File: src/rtl/race_lap_tracker.sv
// Per-frame race progress: finish-line crossing detection, per-car lap counting and winner decode.
// Build option: define RACE_LAP_CHECKPOINT_EN to require a half-track checkpoint before each lap counts.
module race_lap_tracker #(
    parameter int          POS_WIDTH    = 12,
    parameter int          FINISH_X     = -538,
    parameter int          FINISH_Y_MIN = -480,
    parameter int          FINISH_Y_MAX = 0,
    parameter int          CHECKPOINT_X = 400,
    parameter int unsigned LAP_MAX      = 3,
    parameter int unsigned DIGIT_WIDTH  = 4
) (
    input  logic                        i_clk,
    input  logic                        i_rst_n,
    input  logic                        i_frame_tick,
    input  logic                        i_start,
    input  logic                        i_clear,
    input  logic signed [POS_WIDTH-1:0] i_car1_x,
    input  logic signed [POS_WIDTH-1:0] i_car1_y,
    input  logic signed [POS_WIDTH-1:0] i_car2_x,
    input  logic signed [POS_WIDTH-1:0] i_car2_y,
    output logic [DIGIT_WIDTH-1:0]      o_car1_lap,
    output logic [DIGIT_WIDTH-1:0]      o_car2_lap,
    output logic                        o_car1_lap_pulse,
    output logic                        o_car2_lap_pulse,
    output logic                        o_race_active,
    output logic                        o_race_over,
    output logic [1:0]                  o_winner
);

`ifdef RACE_LAP_CHECKPOINT_EN
    localparam bit CKPT_EN = 1'b1;
`else
    localparam bit CKPT_EN = 1'b0;
`endif

    localparam logic [1:0] G_IDLE     = 2'd0;
    localparam logic [1:0] G_RACING   = 2'd1;
    localparam logic [1:0] G_FINISHED = 2'd2;

    localparam logic [1:0] C_IDLE  = 2'd0;
    localparam logic [1:0] C_ARMED = 2'd1;
    localparam logic [1:0] C_HALF  = 2'd2;
    localparam logic [1:0] C_DONE  = 2'd3;

    localparam logic signed [POS_WIDTH-1:0] FINISH_X_S = POS_WIDTH'(FINISH_X);
    localparam logic signed [POS_WIDTH-1:0] Y_MIN_S    = POS_WIDTH'(FINISH_Y_MIN);
    localparam logic signed [POS_WIDTH-1:0] Y_MAX_S    = POS_WIDTH'(FINISH_Y_MAX);
    localparam logic signed [POS_WIDTH-1:0] CKPT_X_S   = POS_WIDTH'(CHECKPOINT_X);
    localparam logic [DIGIT_WIDTH-1:0]      LAP_MAX_D  = DIGIT_WIDTH'(LAP_MAX);
    localparam logic [DIGIT_WIDTH-1:0]      LAP_ONE    = DIGIT_WIDTH'(1);

    logic signed [POS_WIDTH-1:0] cur_x [2];
    logic signed [POS_WIDTH-1:0] cur_y [2];

    logic [1:0]                  state_q, state_d;
    logic [1:0]                  car_q [2];
    logic [1:0]                  car_d [2];
    logic signed [POS_WIDTH-1:0] prev_x_q [2];
    logic signed [POS_WIDTH-1:0] prev_x_d [2];
    logic [DIGIT_WIDTH-1:0]      lap_q [2];
    logic [DIGIT_WIDTH-1:0]      lap_d [2];
    logic [1:0]                  pulse_q, pulse_d;
    logic [1:0]                  winner_q, winner_d;
    logic                        race_active_q, race_active_d;
    logic                        race_over_q, race_over_d;

    logic [1:0] crossing;
    logic [1:0] at_cp;
    logic [1:0] bump;
    logic [1:0] reached;

    assign cur_x[0] = i_car1_x;
    assign cur_x[1] = i_car2_x;
    assign cur_y[0] = i_car1_y;
    assign cur_y[1] = i_car2_y;

    // Forward crossing: previous x ahead of the line, current x on or past it, inside the y band.
    always_comb begin
        crossing = '0;
        at_cp    = '0;
        for (int i = 0; i < 2; i++) begin
            crossing[i] = (prev_x_q[i] > FINISH_X_S) && (cur_x[i] <= FINISH_X_S) &&
                          (cur_y[i] >= Y_MIN_S) && (cur_y[i] <= Y_MAX_S);
            at_cp[i]    = (cur_x[i] >= CKPT_X_S);
        end
    end

    always_comb begin
        state_d  = state_q;
        car_d    = car_q;
        prev_x_d = prev_x_q;
        lap_d    = lap_q;
        winner_d = winner_q;
        pulse_d  = '0;
        bump     = '0;
        reached  = '0;
        if (i_clear) begin
            state_d  = G_IDLE;
            winner_d = '0;
            for (int i = 0; i < 2; i++) begin
                car_d[i]    = C_IDLE;
                lap_d[i]    = '0;
                prev_x_d[i] = '0;
            end
        end else begin
            case (state_q)
                G_IDLE: begin
                    if (i_start) begin
                        state_d  = G_RACING;
                        winner_d = '0;
                        for (int i = 0; i < 2; i++) begin
                            car_d[i]    = C_ARMED;
                            lap_d[i]    = '0;
                            prev_x_d[i] = cur_x[i];
                        end
                    end
                end
                G_RACING: begin
                    if (i_frame_tick) begin
                        for (int i = 0; i < 2; i++) begin
                            prev_x_d[i] = cur_x[i];
                            case (car_q[i])
                                C_ARMED: begin
                                    if (CKPT_EN) begin
                                        if (at_cp[i]) car_d[i] = C_HALF;
                                    end else begin
                                        bump[i] = crossing[i];
                                    end
                                end
                                C_HALF:  bump[i] = crossing[i];
                                default: ;
                            endcase
                            // Saturating lap increment; the final lap retires the car.
                            if (bump[i] && (lap_q[i] != LAP_MAX_D)) begin
                                lap_d[i]   = lap_q[i] + LAP_ONE;
                                pulse_d[i] = 1'b1;
                                if ((lap_q[i] + LAP_ONE) == LAP_MAX_D) begin
                                    car_d[i]   = C_DONE;
                                    reached[i] = 1'b1;
                                end else begin
                                    car_d[i] = C_ARMED;
                                end
                            end
                        end
                        // Bit 0 = car1, bit 1 = car2, both = tie.
                        if (reached != 2'b00) begin
                            state_d  = G_FINISHED;
                            winner_d = reached;
                        end
                    end
                end
                default: ;
            endcase
        end
        race_active_d = (state_d == G_RACING);
        race_over_d   = (state_d == G_FINISHED);
    end

    always_ff @(posedge i_clk or negedge i_rst_n) begin
        if (!i_rst_n) begin
            state_q       <= G_IDLE;
            pulse_q       <= '0;
            winner_q      <= '0;
            race_active_q <= 1'b0;
            race_over_q   <= 1'b0;
            for (int i = 0; i < 2; i++) begin
                car_q[i]    <= C_IDLE;
                prev_x_q[i] <= '0;
                lap_q[i]    <= '0;
            end
        end else begin
            state_q       <= state_d;
            pulse_q       <= pulse_d;
            winner_q      <= winner_d;
            race_active_q <= race_active_d;
            race_over_q   <= race_over_d;
            for (int i = 0; i < 2; i++) begin
                car_q[i]    <= car_d[i];
                prev_x_q[i] <= prev_x_d[i];
                lap_q[i]    <= lap_d[i];
            end
        end
    end

    assign o_car1_lap       = lap_q[0];
    assign o_car2_lap       = lap_q[1];
    assign o_car1_lap_pulse = pulse_q[0];
    assign o_car2_lap_pulse = pulse_q[1];
    assign o_race_active    = race_active_q;
    assign o_race_over      = race_over_q;
    assign o_winner         = winner_q;

endmodule

File: config.mk
export PLATFORM = ihp-sg13g2
export DESIGN_NAME = race_lap_tracker
export DESIGN_NICKNAME = d
export VERILOG_FILES = /design/src/rtl/race_lap_tracker.sv
export SDC_FILE = /design/constraint.sdc
export NUM_CORES = 1
export LEC_CHECK = 0
export ABC_AREA = 1
export BUFFER_PORTS_ARGS = -buffer_cell sg13g2_buf_2
export CAP_MARGIN = 20
export CORE_MARGIN = 22
export CORE_UTILIZATION = 40
export CTS_BUF_LIST = sg13g2_buf_16
export DETAILED_ROUTE_END_ITERATION = 10
export HOLD_SLACK_MARGIN = 0.02
export PLACE_DENSITY = 0.66
export SLEW_MARGIN = 20
export SYNTH_ARGS = -nofsm -noshare
export SYNTH_HDL_FRONTEND = slang
export SYNTH_SLANG_ARGS = --single-unit
File: constraint.sdc
create_clock -name i_clk -period 1 [get_ports i_clk]
set_clock_uncertainty 0.1 [all_clocks]
set_input_delay 0.1 -clock i_clk [delete_from_list [all_inputs] [get_ports i_clk]]
set_output_delay 0.1 -clock i_clk [all_outputs]
set_load 0.01 [all_outputs]
==> results of run 1 <==
flip-flops by register name (all words and copies together) (netlist names):
name,count
car_q,4
o_car1_lap,4
o_car2_lap,4
o_race_active,1
o_race_over,1
o_winner,2
prev_x_q,24
pulse_q,2
state_q,2
tightest hold or removal path, stage by stage:
cell	delay, ps
buf_2	70
nand3_1	50
o21ai_1	50
cells in the mapped netlist, drive strengths merged:
cell type,n
dfrbpq,44
inv,57
nand3b,1
nor3,3
nor2,32
xnor2,2
o21ai,30
nand3,36
xor2,1
a21oi,15
nand2b,2
buf,7
nor2b,5
nand2,63
nor4,1
metrics by stage:
stage	hold slack [ps]	total power [mW]	setup WS [ps]	utilization	instances
3_5_place_dp	188.9	3.031	-176.7	0.5345	447
5_1_grt	27.41	5.141	-233.0	0.6067	469
4_1_cts	27.90	4.965	-171.5	0.5897	467
3_3_place_gp	186.1	3.021	-162.5	0.5345	447
2_1_floorplan	52.68	2.767	-74.78	-	299
6_report	34.29	4.982	-155.2	0.6067	469
power groups by stage:
stage          combinational [mW]  sequential [mW]  clock [mW]
2_1_floorplan               0.198             2.57           0
4_1_cts                     0.498             2.55        1.92
3_5_place_dp                0.465             2.57           0
3_3_place_gp                0.457             2.56           0
5_1_grt                     0.596             2.56        1.99
6_report                    0.544             2.55        1.89
layout make-up:
type	instances	area share
repair buffers	161	0.2530
multi-input cells	191	0.2866
flip-flops and latches	44	0.3389
inverters	57	0.05201
clock buffers	9	0.06360
clock inverters	7	0.005936
cell usage in the layout (no fill, tap or decap), types with 3 or more instances in the layout:
master	Yosys	final
o21ai_1	30	30
nand2_2	24	33
inv_1	52	57
inv_4	2	3
nor2_2	20	23
dfrbpq_2	0	11
a21oi_2	1	5
buf_2	1	71
nand3_1	36	36
inv_2	3	4
buf_16	0	13
a21oi_1	14	10
nor2b_1	3	3
nor2_1	12	9
dlygate4sd3_1	0	3
buf_8	0	9
nand2_1	39	30
buf_1	3	74
dfrbpq_1	44	33
logic make-up after synthesis:
group                  share of synthesized area
XOR/XNOR                                 0.01007
flip-flops                                0.4985
buffers and inverters                    0.09274
AO/OA/AOI/OAI                            0.09568
AND/OR/NAND/NOR                           0.3030
routing by layer:
layer | vias up | wire [um] | track usage
Metal5 | - | 0 | 0
Metal4 | 0 | 107 | 0
Metal3 | 19 | 3762 | 0.09347
Metal2 | 927 | 5366 | 0.1522
Metal1 | 1306 | - | -
worst paths after layout:
| path | from | to | slack (ps) | depth (start not counted) |
|---|---|---|---|---|
| max in group asynchronous | i_rst_n | prev_x_q[7] | 410 | 2 |
| min reg2reg | o_winner[0] | o_winner[0] | 190 | 2 |
| min in group asynchronous | i_rst_n | prev_x_q[22] | 80 | 1 |
| max reg2reg | car_q[2] | o_car1_lap[2] | -160 | 12 |
| max | car_q[2] | o_car1_lap[2] | -160 | 12 |
| min | i_car2_x[10] | prev_x_q[10] | 30 | 3 |
what timing repair did:
item,in CTS,in global routing
hold buffers,3,0
setup buffers,1,2
gates resized for setup,16,16
endpoints found under the hold margin,4,0
pin swaps,5,5
setup endpoints to repair,39,44
==> metrics.csv, run 1 <==
stage,metric,value,unit
status,status,"finished, violations left",
status,failing checks,negative setup slack,
global_route,GR Overflow Total,0,
yosys,yosys warns,1,
final_layout,filler cell count,582,
cts,CTS tree,done,
final_layout,# nets final,517,
sta,max-fanout violation count,0,
yosys,syn_nets,352,
yosys,Yosys cell types,25,
drt,DRC,0,
min_path,min-delay worst type,in2reg,
drt,Vias/cell,4.802,
yosys,synth top area cells,"dfrbpq_1 (50%), nand3_1 (7.6%), inv_1 (6.5%)",
global_route,initial antenna violation count,0,
global_route,first-pass GRT wire length,14.43,mm
final_layout,Area Overhead vs Synth,48.47,%
worst_setup_path,Crit path largest cell delay,180,ps
cts,Root Buffer,buf_16,
sta,final period utilization,1.155,
worst_setup_path,"CP delay by family, top",simple AND/OR/NAND/NOR gates,
die,Die W,148.0,um
sta,worst slew pin tran,237.7,ps
power,worst ir drop on vdd,12690,uV
yosys,Netlist Area Pre-Place,0.004324,mm2
die,FP Rows,27,
placed_design,number of port buffers,66,
global_route,Total GRT Usage,0.05963,
final_layout,register area,0.002175,mm2
cts,CTS max path bufs,2,
sta,max-slew violations,0,
global_route,largest net degree at the start of global routing,9,
worst_setup_path,"Slowest-stage cell, CP",dfrbpq_2,
yosys,Gate Count Post-Synth,299,
die,core box area,0.01058,mm2
die,Boundary Pins,67,
worst_setup_path,CP required,940,ps
power,Sequential Power Share,0.512,
power,Internal,4.135,mW
worst_setup_path,crit path max fanout,6,
sta,setup slack after layout,-155.2,ps
cts,worst-skew pair later-pin latency,160,ps
die,die area,0.02189,mm2
worst_setup_path,crit path kind,reg2reg,
worst_setup_path,startpoint types,flip-flop,
sta,Fin. Hold Viols,0,
cts,clock sink total,44,
drt,DR WL/cell,19.69,um
cts,CTS Buf Count,9,
yosys,register area share after synthesis,0.4985,
die,initial core utilization,0.4086,
drt,vias,2252,
final_layout,Antenna diodes,0,
die,Die Span Y,148.0,um
worst_setup_path,crit-path most repeated cell,nand2_2,
final_layout,share of layout cells above drive strength 1,0.3774,
sta,RSZ-0062 raised after global routing,yes,
sta,Setup-failing EPs final,20,
yosys,synthesis-stage register bit count,44,
yosys,Synth area leader,dfrbpq_1,
worst_setup_path,critical path arrival,1090,ps
worst_setup_path,crit-path cells,xnor2_1 -> nor2b_2 -> nand2_2 -> nor2_2 -> nand2_2 -> nor2_2 -> nand2_2 -> nand2_2 -> nand2_2 -> inv_4 -> nand2_2 -> a21oi_2,
sta,Setup TNS,-1972,ps
cts,H-Tree Depth,3,
placed_design,HPWL Detailed,7.400,mm
flow_run,# Max-Cap Violations,0,
drt,remaining antenna violation count after routing,0,
worst_setup_path,Worst setup EP type,flip-flop,
placed_design,GPL Wtd Cong,0.5065,
sta,Fmax achieved,865.7,MHz
drt,First-pass DRT Iterations,4,
power,pwr dens,776.1,mW/mm2
power,LEAKAGE,305.8,nW
power,sw power,0.8471,mW
sta,Rel. slew slack,0.9052,
power,Comb power frac,0.109,
drt,WL final,9.236,mm
drt,1st-iter DRT viols,80,
final_layout,multi-input logic area,0.001840,mm2
power,Switching Share,0.1700,
die,Tap Cells,0,
placed_design,placed cell area,0.005655,mm2
power,clock power share,0.379,
yosys,syn_area_per_cell,14.46,um2
yosys,post-synth top area share,0.4985,
global_route,vias in the first global route,2372,
worst_setup_path,Crit path buffers/inverters,1,
cts,"Reg clk slew, reported paths",20,ps
sta,fin crit period,1155,ps
final_layout,post-route design area,0.006419,mm2
(Power assumes the default switching activity.)
==> run 2, diff against run 1 <==
--- a/config.mk
+++ b/config.mk
@@ -14,6 +14,7 @@
 export DETAILED_ROUTE_END_ITERATION = 10
 export HOLD_SLACK_MARGIN = 0.02
 export PLACE_DENSITY = 0.66
+export SKIP_CTS_REPAIR_TIMING = 1
 export SLEW_MARGIN = 20
 export SYNTH_ARGS = -nofsm -noshare
 export SYNTH_HDL_FRONTEND = slang
==> run 2 against run 1 <==
Net effect:
- the flow still finishes with violations (negative setup slack)
- cell area grew 0.28%
- global-route usage shrank 0.083 points
- maximum frequency shrank 2.7%
- combinational power is essentially flat
- routed wire length grew 0.31%
- utilization grew 0.17 points
- sequential power is essentially flat
- critical path depth is the same
- hold slack lost 11 ps
- sequential share of layout area shrank 0.095 points
- critical path type unchanged
- critical endpoint is now o_car1_lap[1]
==> metrics.csv, run 2 (synthesis results as in run 1) <==
stage,metric,value,unit,change
status,status,"finished, violations left",,
status,failing checks,negative setup slack,,
sta,setup slack after layout,-186.7,ps,-31.56 ps
global_route,Total GRT Usage,0.05880,,-0.0008288
worst_setup_path,crit-path most repeated cell,nand2_2,,
global_route,vias in the first global route,2340,,-1.3%
power,worst ir drop on vdd,12700,uV,about the same
worst_setup_path,CP required,940,ps,about the same
drt,DR WL/cell,19.71,um,+0.10%
sta,worst slew pin tran,231.2,ps,-6.495 ps
drt,remaining antenna violation count after routing,0,,unchanged
worst_setup_path,"CP delay by family, top",simple AND/OR/NAND/NOR gates,,
final_layout,max reg flops,24,,unchanged
drt,WL final,9.265,mm,+0.31%
placed_design,GPL Wtd Cong,0.5065,,unchanged
worst_setup_path,Worst setup EP type,flip-flop,,
final_layout,Final Non-Filler Cells,470,,+0.21%
cts,CTS tree,done,,
cts,H-Tree Depth,3,,unchanged
die,Boundary Pins,67,,unchanged
final_layout,post-route design area,0.006437,mm2,+0.28%
worst_setup_path,Crit path buffers/inverters,2,,+1
placed_design,HPWL Detailed,7.400,mm,unchanged
final_layout,most frequent cells in the layout,"buf_1 (76), buf_2 (70), inv_1 (57)",,
worst_setup_path,critical path arrival,1120,ps,+30 ps
worst_setup_path,crit path kind,reg2reg,,
global_route,initial antenna violation count,0,,unchanged
sta,Setup-failing EPs final,20,,unchanged
die,die area,0.02189,mm2,unchanged
global_route,largest net degree at the start of global routing,9,,unchanged
placed_design,Inst Count DP,447,,unchanged
worst_setup_path,crit path max fanout,6,,unchanged
cts,worst-skew pair later-pin latency,160,ps,about the same
sta,Rel. slew slack,0.9078,,+0.002590
sta,Fmax achieved,842.7,MHz,-2.7%
placed_design,placed cell area,0.005655,mm2,unchanged
die,Tap Cells,0,,unchanged
final_layout,share of layout cells above drive strength 1,0.3702,,-0.007186
drt,1st-iter DRT viols,81,,+1.3%
global_route,GR Overflow Total,0,,unchanged
final_layout,"commonest non-fill, non-tap cell in the layout",buf_1,,
final_layout,Area Overhead vs Synth,48.89,%,
final_layout,largest register by flop count,prev_x_q,,
final_layout,# nets final,518,,+0.19%
worst_setup_path,crit-path cells,xnor2_1 -> nor2b_2 -> nand2_2 -> nor2_2 -> nand2_2 -> nor2_2 -> nand2_2 -> nand2_2 -> nand2_2 -> inv_4 -> buf_1 -> o21ai_1,,
final_layout,Final Util,0.6084,,+0.001715
power,LEAKAGE,304.3,nW,-0.48%
drt,First-pass DRT Iterations,4,,unchanged
sta,Fin. Hold Viols,0,,unchanged
die,Die W,148.0,um,unchanged
drt,Metal4 wire length,106,um,-0.93%
die,Die Span Y,148.0,um,unchanged
worst_setup_path,Crit path largest cell delay,180,ps,about the same
power,pwr dens,774.1,mW/mm2,-0.26%
min_path,min-delay worst type,in2reg,,
cts,clock sink total,44,,unchanged
cts,CTS max path bufs,2,,unchanged
worst_setup_path,reg2reg setup slack,-190,ps,-30 ps
drt,Metal2 Wirelength,5.403,mm,+0.69%
sta,Setup TNS,-2128,ps,-155.8 ps
sta,max-fanout violation count,0,,unchanged
drt,Vias/cell,4.796,,-0.12%
global_route,first-pass GRT wire length,14.23,mm,-1.3%
sta,max-slew violations,0,,unchanged
drt,routed wl Metal3,3.755,mm,-0.19%
sta,fin crit period,1187,ps,+31.56 ps
cts,"Reg clk slew, reported paths",20,ps,about the same
sta,RSZ-0062 raised after global routing,yes,,
sta,final period utilization,1.187,,+0.03156
final_layout,Antenna diodes,0,,unchanged
worst_setup_path,startpoint types,flip-flop,,
die,core box area,0.01058,mm2,unchanged
placed_design,number of port buffers,66,,unchanged
die,initial core utilization,0.4086,,unchanged
cts,Root Buffer,buf_16,,
die,FP Rows,27,,unchanged
flow_run,# Max-Cap Violations,0,,unchanged
drt,vias,2254,,+0.089%
drt,DRC,0,,unchanged
cts,CTS Buf Count,9,,unchanged
worst_setup_path,"Slowest-stage cell, CP",dfrbpq_2,,
run 2: cell types whose count changed in the layout (fill, tap and decap cells not counted), sizes merged:
| cell | previous run | this run |
|---|---|---|
| buf | 167 | 168 |
run 2: worst min-delay path: stages:
cell     delay (ps)
buf_2            60
nand3_1          40
o21ai_1          40
run 2: layer usage:
| metal | GRT usage | vias to the layer above | part of all wire |
|---|---|---|---|
| Metal4 | 0 | 0 | 0.011 |
| Metal5 | 0 | - | 0 |
| Metal3 | 0.09331 | 20 | 0.41 |
| Metal2 | 0.1486 | 924 | 0.58 |
| Metal1 | - | 1310 | - |
run 2: final timing paths:
path,depth (start not counted),start,end
max,12,car_q[2],o_car1_lap[1]
min,3,i_car1_x[9],prev_x_q[21]
max reg2reg,12,car_q[2],o_car1_lap[1]
min reg2reg,2,o_winner[0],o_winner[0]
max in group asynchronous,2,i_rst_n,prev_x_q[7]
min in group asynchronous,1,i_rst_n,prev_x_q[22]
run 2: final cells by class:
class | count | area, um2
fill | 583 | 4144
sequential | 44 | 2175
multi-input combinational | 191 | 1831
timing repair buffer | 162 | 1651
clock buffer | 9 | 408.2
inverter | 57 | 333.9
clock inverter | 7 | 38.10
run 2: power breakdown:
part	total [mW]	internal, mW	switching (mW)
sequential	2.55	2.52	0.0309
clock	1.89	1.33	0.558
combinational	0.547	0.292	0.255
total	4.98	4.14	0.844
run 2: metrics by stage:
stage	setup slack, ps	power (mW)	hold slack [ps]
floorplan	-74.78	2.767	52.68
global placement	-162.5	3.021	186.1
detailed placement	-176.7	3.031	188.9
CTS	-191.1	4.936	10.29
global route	-258.1	5.145	21.51
finish	-186.7	4.983	23.29
